### config.mk
export PLATFORM = asap7
export DESIGN_NAME = pong_ball_ctrl
export DESIGN_NICKNAME = d
export VERILOG_FILES = /design/src/rtl/pong_ball_ctrl.sv
export SDC_FILE = /design/constraint.sdc
export NUM_CORES = 1
export LEC_CHECK = 0
export BUFFER_PORTS_ARGS = -buffer_cell BUFx2_ASAP7_75t_R
export CAP_MARGIN = 15
export CELL_PAD_IN_SITES_DETAIL_PLACEMENT = 1
export CELL_PAD_IN_SITES_GLOBAL_PLACEMENT = 2
export CORE_MARGIN = 1
export CORE_UTILIZATION = 35
export CORNER = WC
export CTS_CLUSTER_SIZE = 14
export DETAILED_ROUTE_END_ITERATION = 8
export GPL_TIMING_DRIVEN = 0
export PLACE_DENSITY = 0.73
export SYNTH_ARGS = -nofsm -noshare
export SYNTH_HDL_FRONTEND = slang
export SYNTH_SLANG_ARGS = --single-unit
### constraint.sdc
# times in ps, capacitances in fF
create_clock -name px_clk -period 1175 [get_ports px_clk]
set_input_delay 235 -clock px_clk [delete_from_list [all_inputs] [get_ports px_clk]]
set_output_delay 235 -clock px_clk [all_outputs]
set_load 1 [all_outputs]
### src/rtl/pong_ball_ctrl.sv
// pong_ball_ctrl
// Per-frame ball motion controller for the Pong VGA demo. On each accepted
// frame-start pulse it advances the ball by `speed` pixels per axis. It
// bounces off the walls and paddles and detects goals. It then loads the new
// X and Y location into the ball sprite over its data_in / loc_en load port.
//
// Ports:
//   px_clk       pixel clock
//   rst          asynchronous active-high reset
//   screenbegin  one-cycle frame-start pulse
//   run          motion enable level (only gates the start from IDLE)
//   serve        one-cycle pulse releasing the ball after a goal
//   speed        pixels moved per frame on each axis
//   lpad_y       left paddle top edge
//   rpad_y       right paddle top edge
//   data_out     sprite data_in (X during the X write, Y during the Y write)
//   x_N_loc_en   sprite X load strobe
//   y_N_loc_en   sprite Y load strobe
//   score_l      left player scored (pulse, coincides with the X write)
//   score_r      right player scored (pulse, coincides with the X write)
//   busy         high while a calc/write sequence is in flight
module pong_ball_ctrl #(
  parameter int unsigned H_ACTIVE  = 1280,
  parameter int unsigned V_ACTIVE  = 1024,
  parameter int unsigned BALL_SIZE = 20,
  parameter int unsigned PADDLE_W  = 20,
  parameter int unsigned PADDLE_H  = 100,
  parameter int unsigned LPAD_X    = 40,
  parameter int unsigned RPAD_X    = 1220,
  parameter int unsigned INIT_X    = 630,
  parameter int unsigned INIT_Y    = 502
) (
  input  logic        px_clk,
  input  logic        rst,
  input  logic        screenbegin,
  input  logic        run,
  input  logic        serve,
  input  logic [3:0]  speed,
  input  logic [15:0] lpad_y,
  input  logic [15:0] rpad_y,
  output logic [15:0] data_out,
  output logic        x_N_loc_en,
  output logic        y_N_loc_en,
  output logic        score_l,
  output logic        score_r,
  output logic        busy
);

  localparam logic [16:0] BS17      = 17'(BALL_SIZE);
  localparam logic [16:0] PH17      = 17'(PADDLE_H);
  localparam logic [16:0] LEDGE17   = 17'(LPAD_X + PADDLE_W);
  localparam logic [16:0] RPAD17    = 17'(RPAD_X);
  localparam logic [16:0] YMAX17    = 17'(V_ACTIVE - BALL_SIZE);
  localparam logic [16:0] XMAX17    = 17'(H_ACTIVE - BALL_SIZE);
  localparam logic [15:0] INIT_X16  = 16'(INIT_X);
  localparam logic [15:0] INIT_Y16  = 16'(INIT_Y);
  localparam logic [15:0] LBOUNCE16 = 16'(LPAD_X + PADDLE_W);
  localparam logic [15:0] RBOUNCE16 = 16'(RPAD_X - BALL_SIZE);
  localparam logic [15:0] YMAX16    = 16'(V_ACTIVE - BALL_SIZE);

  typedef enum logic [2:0] {
    S_IDLE,
    S_CALC,
    S_WRITE_X,
    S_WRITE_Y,
    S_WAIT_SERVE
  } state_t;

  state_t      state_q, state_d;
  logic [15:0] bx_q, bx_d, by_q, by_d;
  logic        dx_q, dx_d, dy_q, dy_d;
  logic        goal_q, goal_d;
  logic [15:0] data_out_q, data_out_d;
  logic        x_en_q, x_en_d, y_en_q, y_en_d;
  logic        score_l_q, score_l_d, score_r_q, score_r_d;
  logic        busy_q, busy_d;

  // Candidate motion and collision terms, all 17-bit so sums never wrap.
  logic [16:0] spd17, bx17, by17, nx, ny;
  logic        ovl_l, ovl_r, hit_l, hit_r, goal_left, goal_right;

  always_comb begin
    spd17 = {13'd0, speed};
    bx17  = {1'b0, bx_q};
    by17  = {1'b0, by_q};
    nx    = dx_q ? bx17 + spd17 : bx17 - spd17;
    ny    = dy_q ? by17 + spd17 : by17 - spd17;
    // Paddle overlap uses the pre-move Y position.
    ovl_l = (by17 + BS17 > {1'b0, lpad_y}) && (by17 < {1'b0, lpad_y} + PH17);
    ovl_r = (by17 + BS17 > {1'b0, rpad_y}) && (by17 < {1'b0, rpad_y} + PH17);
    hit_l = !dx_q && (bx17 >= LEDGE17) && (nx <= LEDGE17) && ovl_l;
    hit_r = dx_q && (bx17 + BS17 <= RPAD17) && (nx + BS17 >= RPAD17) && ovl_r;
    goal_left  = !dx_q && !hit_l && (bx17 < spd17);
    goal_right = dx_q && !hit_r && (nx > XMAX17);
  end

  always_comb begin
    state_d = state_q;
    bx_d    = bx_q;
    by_d    = by_q;
    dx_d    = dx_q;
    dy_d    = dy_q;
    goal_d  = goal_q;

    unique case (state_q)
      S_IDLE: begin
        if (screenbegin && run) state_d = S_CALC;
      end
      S_CALC: begin
        if (!dy_q && (by17 < spd17)) begin
          by_d = '0;
          dy_d = 1'b1;
        end else if (dy_q && (ny > YMAX17)) begin
          by_d = YMAX16;
          dy_d = 1'b0;
        end else begin
          by_d = ny[15:0];
        end

        if (hit_l) begin
          bx_d = LBOUNCE16;
          dx_d = 1'b1;
        end else if (hit_r) begin
          bx_d = RBOUNCE16;
          dx_d = 1'b0;
        end else if (goal_left || goal_right) begin
          // A goal re-serves from the centre and overrides any wall bounce;
          // dx remembers which side scored for the score pulse.
          bx_d   = INIT_X16;
          by_d   = INIT_Y16;
          dy_d   = 1'b1;
          dx_d   = goal_right;
          goal_d = 1'b1;
        end else begin
          bx_d = nx[15:0];
        end
        state_d = S_WRITE_X;
      end
      S_WRITE_X: state_d = S_WRITE_Y;
      S_WRITE_Y: state_d = goal_q ? S_WAIT_SERVE : S_IDLE;
      S_WAIT_SERVE: begin
        if (serve) begin
          goal_d  = 1'b0;
          state_d = S_IDLE;
        end
      end
      default: state_d = S_IDLE;
    endcase
  end

  // Outputs are registered decodes of the current state, so each strobe
  // appears one cycle after its state is entered.
  always_comb begin
    data_out_d = '0;
    x_en_d     = 1'b0;
    y_en_d     = 1'b0;
    score_l_d  = 1'b0;
    score_r_d  = 1'b0;
    busy_d     = (state_q != S_IDLE) && (state_q != S_WAIT_SERVE);
    if (state_q == S_WRITE_X) begin
      data_out_d = bx_q;
      x_en_d     = 1'b1;
      score_l_d  = goal_q && dx_q;
      score_r_d  = goal_q && !dx_q;
    end else if (state_q == S_WRITE_Y) begin
      data_out_d = by_q;
      y_en_d     = 1'b1;
    end
  end

  always_ff @(posedge px_clk or posedge rst) begin
    if (rst) begin
      state_q    <= S_WRITE_X;
      bx_q       <= INIT_X16;
      by_q       <= INIT_Y16;
      dx_q       <= 1'b1;
      dy_q       <= 1'b1;
      goal_q     <= 1'b0;
      data_out_q <= '0;
      x_en_q     <= 1'b0;
      y_en_q     <= 1'b0;
      score_l_q  <= 1'b0;
      score_r_q  <= 1'b0;
      busy_q     <= 1'b1;
    end else begin
      state_q    <= state_d;
      bx_q       <= bx_d;
      by_q       <= by_d;
      dx_q       <= dx_d;
      dy_q       <= dy_d;
      goal_q     <= goal_d;
      data_out_q <= data_out_d;
      x_en_q     <= x_en_d;
      y_en_q     <= y_en_d;
      score_l_q  <= score_l_d;
      score_r_q  <= score_r_d;
      busy_q     <= busy_d;
    end
  end

  assign data_out   = data_out_q;
  assign x_N_loc_en = x_en_q;
  assign y_N_loc_en = y_en_q;
  assign score_l    = score_l_q;
  assign score_r    = score_r_q;
  assign busy       = busy_q;

endmodule

==> key figures, run 1 <==
Outcome
  – Status: finished, final reports clean

Layout
  – Layout cell share with drive strength beyond 1: 0.375
  – Fill count: 2010
  – Final Instance Count excl. Fillers: 1146
  – Syn-to-layout area delta: 11.1%
  – Final instance area: 121 µm²
  – # nets final: 1057
  – Reg area: 22.4 µm²
  – Area of the multi-input gates: 77.2 µm²
  – Antenna Diode Count: 0

Synthesis
  – Synthesized area per cell: 0.122 µm²
  – Largest cells by area after synthesis: DFFASRHQNx1 21%, XNOR2x2 7.8%, OA21x2 5.0%
  – Top cells by count, synth: 84 x INVx1, 65 x BUFx2, 59 x DFFASRHQNx1, 57 x AO21x1, 56 x NAND2x1
  – Flops & latches, synth: 59
  – Primary FF master, synth: DFFASRHQNx1
  – Sequential share of the synthesized area: 0.205
  – Post-synth top area cell: DFFASRHQNx1
  – Async SR Flop Fraction: 1.00
  – Cell Area, Synth: 109 µm²
  – Yosys Warn Count: 1
  – Synth unique cells: 46
  – Synthesized instance count: 896
  – Area fraction of the dominant cell type after synthesis: 0.205
  – Most common cell in the netlist: INVx1

Power
  – VDD IR max: 951 µV
  – Pwr Total: 478 µW
  – Leakage: 1290 nW
  – PwrDens: 3940 mW/mm²

Timing
  – Hold Fails Final Rpt: 0
  – Tcrit/Tclk final: 0.850
  – Measured slew at the worst slew-check pin: 165 ps
  – Slew headroom: 0.485
  – Setup violations, final: 0
  – Slew Limit Fails: 0
  – Fmax: 1.00 GHz
  – RSZ-0062 raised after global routing: false
  – Post-route worst hold slack: 97.3 ps
  – Period minus WS final: 998 ps
  – Setup TNS: 0 ps
  – Layout Skew: 7.07 ps

Critical path
  – WP data required: 1240 ps
  – FF-to-FF path depth: 16
  – Critical path type: in2reg
  – Arr. time, crit path: 1064 ps
  – Capture point of the critical path: by_q[0]$_DFFE_PP0P_
  – Critical path launch point: speed[0]
  – Worst R2R Start: bx_q[0]$_DFFE_PP0P_
  – R2r setup slk: 238 ps
  – Startpoint types: primary input
  – CP Max Fanout: 10
  – Capturing point of the worst reg2reg path: by_q[0]$_DFFE_PP0P_
  – CP Capture Type: flip-flop

Detailed routing
  – Vias: 8996
  – WL/cell: 2.67 µm
  – Pre-antenna DRT Iters: 4
  – M3 wire length: 1.42 mm
  – Final WL: 3.06 mm
  – Post-DRT Antenna Nets: 0
  – Routed wire length on M4: 189 µm
  – # DRC: 0
  – Highest metal used: M5
  – Routed length on M2: 1.40 mm
  – Initial DRC Count: 296
  – Vias per std cell: 7.85

CTS
  – Setup bufs post-CTS: 0
  – Bufs on Longest Clock Path: 2
  – Clk slew on worst S/H paths: 33 ps
  – Clock sink count: 59
  – Clock Root Buffer: BUFx4
  – Clk Latency, worst-skew pair: 94 ps
  – Num CTS Buffers: 9
  – CTS H-tree lvls: 3
  – Hold bufs inserted after CTS: 0
  – Post-CTS Resized: 0
  – CTS tree: built

Flow run
  – Max_cap viols: 0

Placement
  – Final GP Congestion: 0.606
  – Placed Cells: 1130
  – PortBufs: 44
  – Hpwl dp: 2.43 mm
  – Post-DP Area: 119 µm²

Floorplanning
  – Ports: 62
  – Die H: 19.7 µm
  – Initial Utilization: 0.353
  – Chip width: 19.7 µm
  – Die Area: 386 µm²
  – Core Footprint: 309 µm²
  – Row cnt: 65

Global routing
  – Vias in the first global route: 8084
  – GRT Overall Usage: 0.0956
  – Largest net degree at the start of global routing: 27
  – First-pass GRT wire length: 4.61 mm
  – Remaining Overflow, GRT: 0

Worst hold path
  – Worst Hold Class: reg2reg
==> kinds of logic (layout without fill, tap and decap cells) <==
group / Yosys count / after routing / synth area share
buffers and inverters: 159 / 221 / 0.0862
other: 1 / 59 / 0.000401
flip-flops: 59 / 59 / 0.205
adder cells (fa/ha/maj): 15 / 15 / 0.0214
AND/OR/NAND/NOR: 307 / 307 / 0.266
AO/OA/AOI/OAI: 281 / 281 / 0.312
XOR/XNOR: 74 / 74 / 0.109
==> per-stage QoR <==
stage,utilization,worst slack (ps)
3_5_place_dp,0.386,83.3
4_1_cts,0.392,186
2_1_floorplan,-,175
5_1_grt,0.392,155
3_3_place_gp,0.384,84.1
6_report,0.392,177
==> report_power, final <==
part	total [mW]	switching, mW	internal, mW	leakage [nW]
clock network	0.0410	0.0189	0.0221	33.7
logic	0.360	0.194	0.165	1120
registers	0.0768	0.0138	0.0629	133
total	0.478	0.227	0.250	1290
==> layout by cell type (no fill, tap or decap), types with 22 or more instances in the layout <==
| cell | Yosys | final |
|---|---|---|
| AO22x1 | 35 | 35 |
| AO21x1 | 57 | 57 |
| AND2x2 | 32 | 32 |
| AND3x1 | 46 | 46 |
| OAI21x1 | 23 | 23 |
| OA21x2 | 53 | 53 |
| INVx1 | 84 | 83 |
| TIEHIx1 | 1 | 59 |
| BUFx2 | 65 | 110 |
| XNOR2x2 | 53 | 53 |
| OR4x1 | 22 | 22 |
| OA211x2 | 23 | 23 |
| OR3x1 | 46 | 46 |
| DFFASRHQNx1 | 59 | 59 |
| NOR2x1 | 30 | 30 |
| NAND2x1 | 56 | 56 |
==> flip-flops by register name, summed over array words and instances, names as in the netlist <==
signal	count
score_l	1
y_N_loc_en	1
dx_q	1
data_out	16
by_q	16
bx_q	16
state_q	3
busy	1
x_N_loc_en	1
goal_q	1
score_r	1
dy_q	1
==> routing by layer <==
metal  track usage  vias to the layer above
M1               -                     3398
M2           0.251                     5169
M3           0.183                      380
M4          0.0176                       49
M5          0.0129                        0
M6               0                        0
M7               0                        -
==> area by class of cell <==
cell class | count | area share
multi-input cells | 677 | 0.637
plain buffers | 73 | 0.0463
well taps | 130 | 0.0313
clock inverters | 2 | 0.00144
repair buffers | 46 | 0.0318
inverters | 86 | 0.0315
tie cells | 59 | 0.0213
flip-flops and latches | 59 | 0.185
clock buffers | 14 | 0.0144
==> worst min-delay path by stage <==
| stage | slack (ps) | depth (start not counted) | from | endpoint |
|---|---|---|---|---|
| 4_1_cts | 99 | 1 | goal_q$_DFFE_PP0P_ | state_q[2]$_DFFE_PP0P_ |
| 5_1_grt | 104 | 1 | goal_q$_DFFE_PP0P_ | state_q[2]$_DFFE_PP0P_ |
| 6_report | 97 | 1 | goal_q$_DFFE_PP0P_ | state_q[2]$_DFFE_PP0P_ |
| 3_3_place_gp | 98 | 1 | goal_q$_DFFE_PP0P_ | state_q[2]$_DFFE_PP0P_ |
| 3_5_place_dp | 99 | 1 | goal_q$_DFFE_PP0P_ | state_q[2]$_DFFE_PP0P_ |
| 2_1_floorplan | 92 | 1 | goal_q$_DFFE_PP0P_ | state_q[2]$_DFFE_PP0P_ |
==> worst max-delay path: stages <==
cell	delay, ps
BUFx2	40
AND2x2	47
FAx1	44
INVx1	37
AO22x1	56
OA211x2	59
BUFx6f	38
NAND3x1	43
AO21x1	50
AND5x1	71
AND3x1	39
AO221x1	67
NAND2x1	55
OR3x1	55
BUFx3	45
OA211x2	58
NOR2x1	20
Note: power is estimated with default switching activity, not from simulation.
==> run 2, diff against run 1 <==
--- a/config.mk
+++ b/config.mk
@@ -15,7 +15,7 @@
 export CTS_CLUSTER_SIZE = 14
 export DETAILED_ROUTE_END_ITERATION = 8
 export GPL_TIMING_DRIVEN = 0
-export PLACE_DENSITY = 0.73
+export PLACE_DENSITY = 0.76
 export SYNTH_ARGS = -nofsm -noshare
 export SYNTH_HDL_FRONTEND = slang
 export SYNTH_SLANG_ARGS = --single-unit
==> constraint.sdc (replaced) <==
# times in ps, capacitances in fF
create_clock -name px_clk -period 910 [get_ports px_clk]
set_input_delay 182 -clock px_clk [delete_from_list [all_inputs] [get_ports px_clk]]
set_output_delay 182 -clock px_clk [all_outputs]
set_load 1 [all_outputs]
==> key figures, run 2 (synthesized netlist as in run 1, its figures left out) <==
Outcome
  – Status: finished, final reports clean

Timing
  – Layout Skew: 6.82 ps
  – Worst setup margin: 26.3 ps
  – Measured slew at the worst slew-check pin: 154 ps
  – RSZ-0062 raised after global routing: false
  – Setup TNS: 0 ps
  – Fmax: 1.13 GHz
  – Period minus WS final: 884 ps
  – Hold Fails Final Rpt: 0
  – Tcrit/Tclk final: 0.971
  – Slew headroom: 0.518
  – Setup violations, final: 0
  – Slew Limit Fails: 0

Critical path
  – CP Max Fanout: 10
  – Worst R2R Start: bx_q[1]$_DFFE_PP1P_
  – Startpoint types: flip-flop
  – Capturing point of the worst reg2reg path: by_q[0]$_DFFE_PP0P_
  – CP Capture Type: flip-flop
  – R2r setup slk: 26 ps
  – FF-to-FF path depth: 16
  – Critical path launch point: bx_q[1]$_DFFE_PP1P_
  – WP data required: 976 ps
  – Arr. time, crit path: 949 ps
  – Critical path type: reg2reg
  – Capture point of the critical path: by_q[0]$_DFFE_PP0P_

CTS
  – Hold bufs inserted after CTS: 0
  – Clk slew on worst S/H paths: 32 ps
  – Clk Latency, worst-skew pair: 94 ps
  – CTS tree: built
  – Bufs on Longest Clock Path: 2
  – Clock sink count: 59
  – Clock Root Buffer: BUFx4
  – CTS H-tree lvls: 3
  – Num CTS Buffers: 9

Floorplanning
  – Initial Utilization: 0.353
  – Row cnt: 65
  – Die Area: 386 µm²
  – Ports: 62
  – Die H: 19.7 µm
  – Chip width: 19.7 µm
  – Core Footprint: 309 µm²

Detailed routing
  – Routed length on M2: 1.35 mm
  – Pre-antenna DRT Iters: 4
  – Vias: 9057
  – # DRC: 0
  – Final WL: 3.03 mm
  – Initial DRC Count: 279
  – M3 wire length: 1.43 mm
  – Routed wire length on M4: 196 µm
  – Vias per std cell: 7.89
  – Post-DRT Antenna Nets: 0
  – WL/cell: 2.64 µm

Power
  – VDD IR max: 1120 µV
  – PwrDens: 5020 mW/mm²
  – Leakage: 1290 nW

Flow run
  – Max_cap viols: 0

Layout
  – Antenna Diode Count: 0
  – Most frequent cells in the layout: 110 x BUFx2, 83 x INVx1, 59 x DFFASRHQNx1, 59 x TIEHIx1, 57 x AO21x1
  – Syn-to-layout area delta: 11.3%
  – # nets final: 1059
  – Commonest non-fill, non-tap cell in the layout: BUFx2
  – Layout cell share with drive strength beyond 1: 0.381

Global routing
  – First-pass GRT wire length: 4.53 mm
  – Remaining Overflow, GRT: 0
  – GRT Overall Usage: 0.0936
  – Largest net degree at the start of global routing: 27
  – Vias in the first global route: 8104

Placement
  – Final GP Congestion: 0.612
  – Setup WS pre-CTS: -76.5 ps
  – Hpwl dp: 2.41 mm
  – PortBufs: 44

Worst hold path
  – Worst Hold Class: reg2reg
[run 2: worst min path at each step]
stage | startpoint | end | slack (ps) | cells past startpoint
CTS | goal_q$_DFFE_PP0P_ | state_q[2]$_DFFE_PP0P_ | 99 | 1
global placement | goal_q$_DFFE_PP0P_ | state_q[2]$_DFFE_PP0P_ | 98 | 1
finish | goal_q$_DFFE_PP0P_ | state_q[2]$_DFFE_PP0P_ | 99 | 1
global route | rst | y_N_loc_en$_DFF_PP0_ | 99 | 2
detailed placement | goal_q$_DFFE_PP0P_ | state_q[2]$_DFFE_PP0P_ | 99 | 1
floorplan | goal_q$_DFFE_PP0P_ | state_q[2]$_DFFE_PP0P_ | 92 | 1
[run 2: repair_timing]
item,in CTS,in global routing
setup buffers,0,2
setup endpoints to repair,0,5
gates resized for setup,0,5
[run 2: stage by stage]
step | utilization | area [µm²] | hold WS (ps) | cells | power, mW
after floorplan | - | 112 | 91.9 | 954 | 0.489
after global placement | 0.385 | 119 | 98.4 | 1128 | 0.563
after detailed placement | 0.387 | 120 | 99.0 | 1130 | 0.564
after CTS | 0.392 | 121 | 98.7 | 1146 | 0.609
after global routing | 0.393 | 121 | 98.7 | 1148 | 0.637
final | 0.393 | 121 | 98.7 | 1148 | 0.609
[run 2: critical path: stages, from the launching register on]
cell         delay (ps)
DFFASRHQNx1         103
BUFx2                57
INVx2                21
FAx1                 61
OAI22x1              40
OA211x2              57
BUFx3                43
AO22x2               49
XNOR2x2              46
AND4x1               54
AND3x1               41
AO221x1              72
NAND2x2              39
OR3x1                55
BUFx6f               36
OA211x2              53
NOR2x1               21
[run 2: layout make-up]
cell class              instances  area (µm²)
flip-flops and latches         59        22.4
repair buffers                 48        3.99
clock inverters                 4       0.306
tie cells                      59        2.58
multi-input cells             677        77.5
clock buffers                  12        1.24
well taps                     130        3.79
fillers                      1986         188
inverters                      86        3.82
plain buffers                  73        5.77
[run 2: where the power goes]
group	switching, mW	internal, mW
clock	0.0237	0.0199
sequential	0.0178	0.0812
combinational	0.250	0.216
total	0.292	0.317
[run 2: layer usage]
layer  track usage  up-vias  share of wire
M1               -     3401              -
M2           0.243     5180           0.45
M3           0.182      426           0.47
M4          0.0158       50          0.065
M5          0.0128        0          0.015
M6               0        0              0
M7               0        -              0
==> run 3, diff against run 2 <==
--- a/config.mk
+++ b/config.mk
@@ -15,7 +15,7 @@
 export CTS_CLUSTER_SIZE = 14
 export DETAILED_ROUTE_END_ITERATION = 8
 export GPL_TIMING_DRIVEN = 0
-export PLACE_DENSITY = 0.76
+export PLACE_DENSITY_LB_ADDON = 0.1
 export SYNTH_ARGS = -nofsm -noshare
 export SYNTH_HDL_FRONTEND = slang
 export SYNTH_SLANG_ARGS = --single-unit
==> key figures, run 3 (synthesized netlist as in run 1, its figures left out) <==
Outcome
  – Status: finished, final reports clean

CTS
  – CTS tree: built
  – Num CTS Buffers: 9
  – Clock Root Buffer: BUFx4
  – Clock sink count: 59
  – Clk Latency, worst-skew pair: 94 ps
  – Hold bufs inserted after CTS: 0
  – Bufs on Longest Clock Path: 2
  – Clk slew on worst S/H paths: 32 ps
  – CTS H-tree lvls: 3

Layout
  – Final Instance Count excl. Fillers: 1146
  – Final instance area: 122 µm²
  – Most frequent cells in the layout: 108 x BUFx2, 83 x INVx1, 59 x DFFASRHQNx1, 59 x TIEHIx1, 57 x AO21x1
  – Layout cell share with drive strength beyond 1: 0.382
  – Commonest non-fill, non-tap cell in the layout: BUFx2
  – Syn-to-layout area delta: 11.7%
  – Antenna Diode Count: 0
  – # nets final: 1059

Timing
  – Setup TNS: 0 ps
  – Layout Skew: 6.66 ps
  – Setup violations, final: 0
  – RSZ-0062 raised after global routing: false
  – Post-route worst hold slack: 102 ps
  – Period minus WS final: 876 ps
  – Slew headroom: 0.505
  – Slew Limit Fails: 0
  – Tcrit/Tclk final: 0.963
  – Measured slew at the worst slew-check pin: 158 ps
  – Hold Fails Final Rpt: 0
  – Worst setup margin: 34.1 ps
  – Fmax: 1.14 GHz

Global routing
  – Remaining Overflow, GRT: 0
  – GRT Overall Usage: 0.0974
  – First-pass GRT wire length: 4.67 mm
  – Largest net degree at the start of global routing: 26
  – Vias in the first global route: 8002

Critical path
  – Critical path launch point: bx_q[1]$_DFFE_PP1P_
  – Arr. time, crit path: 963 ps
  – Crit path cell chain: BUFx2 -> INVx2 -> FAx1 -> OAI22x1 -> OA211x2 -> BUFx3 -> OA21x2 -> XNOR2x2 -> AO21x1 -> OR4x1 -> OA21x2 -> OA22x2 -> OR5x1 -> AND5x1 -> OR3x1
  – Startpoint types: flip-flop
  – CP Max Fanout: 10
  – Slowest stage cell, crit path: DFFASRHQNx1
  – CP Capture Type: flip-flop
  – WP data required: 997 ps
  – Worst R2R Start: bx_q[1]$_DFFE_PP1P_
  – Most frequent CP cell: OA21x2
  – Critical path type: reg2reg
  – Crit-path max cell delay: 103 ps

Placement
  – Post-DP Area: 120 µm²
  – PortBufs: 44
  – Placed Cells: 1130
  – Final GP Congestion: 0.601
  – Hpwl dp: 2.49 mm
  – Setup WS pre-CTS: -80.5 ps

Worst hold path
  – Worst Hold Class: reg2reg
  – Worst hold start: goal_q$_DFFE_PP0P_

Floorplanning
  – Row cnt: 65
  – Die Area: 386 µm²
  – Core Footprint: 309 µm²
  – Chip width: 19.7 µm
  – Initial Utilization: 0.353
  – Ports: 62
  – Die H: 19.7 µm

Detailed routing
  – WL/cell: 2.73 µm
  – Post-DRT Antenna Nets: 0
  – Final WL: 3.13 mm
  – Pre-antenna DRT Iters: 4
  – Initial DRC Count: 218
  – Vias per std cell: 7.88
  – Vias: 9028
  – # DRC: 0

Power
  – PwrDens: 5110 mW/mm²
  – VDD IR max: 998 µV
  – Leakage: 1300 nW

Flow run
  – Max_cap viols: 0
-- run 3: cell types whose count changed in the layout (fill, tap and decap cells not counted) --
cell	change
BUFx8	+1
INVx3	-3
NAND2x2	+1
NAND2x1	-1
AO221x1	-1
BUFx2	-2
INVx4	-1
BUFx10	+3
AO221x2	+1
-- run 3: routing by layer --
layer  vias up  wire (µm)  track usage
M1        3400          -            -
M2        5221       1470        0.263
M3         365       1430        0.180
M4          42        192       0.0171
M5           0         39       0.0131
M6           0          0            0
M7           -          0            0
-- run 3: final cells by class --
type,count,area (µm²)
buffer,73,5.77
fill,1974,187
tap,130,3.79
clock buffer,14,1.88
tie,59,2.58
sequential,59,22.4
inverter,86,3.82
timing repair buffer,48,3.99
multi-input combinational,677,77.6
-- run 3: timing repair --
action,in CTS,in global routing
setup endpoints to repair,0,6
setup buffers,0,2
resized for setup,0,7
-- run 3: per-stage QoR --
| stage | total power, mW | utilization |
|---|---|---|
| 2_1_floorplan | 0.489 | - |
| 3_3_place_gp | 0.567 | 0.385 |
| 3_5_place_dp | 0.567 | 0.387 |
| 4_1_cts | 0.621 | 0.393 |
| 5_1_grt | 0.650 | 0.394 |
| 6_report | 0.622 | 0.394 |
-- run 3: worst paths after layout --
kind	end	slack [ps]	cells after the start
max	bx_q[0]$_DFFE_PP0P_	34	15
min	state_q[2]$_DFFE_PP0P_	102	1
max reg2reg	bx_q[0]$_DFFE_PP0P_	34	15
min reg2reg	state_q[2]$_DFFE_PP0P_	102	1
max in group asynchronous	by_q[2]$_DFFE_PP1P_	700	3
min in group asynchronous	bx_q[12]$_DFFE_PP0P_	102	2
-- run 3: critical path: cells and delay by family, from the launching register on --
family                     cells  cell delay, ps
buffers and inverters          3             121
xor gates and xnor gates       1              53
DFF                            1             103
adders and majority gates      1              60
AOI/OAI and AO/OA              6             264
and+or+nand+nor                4             264
-- run 3: power breakdown --
| part | total, mW | internal (mW) | switching [mW] | leakage, nW |
|---|---|---|---|---|
| sequential | 0.0989 | 0.0812 | 0.0176 | 133 |
| combinational | 0.470 | 0.216 | 0.253 | 1130 |
| clock | 0.0533 | 0.0304 | 0.0229 | 34.2 |
| total | 0.622 | 0.328 | 0.293 | 1300 |
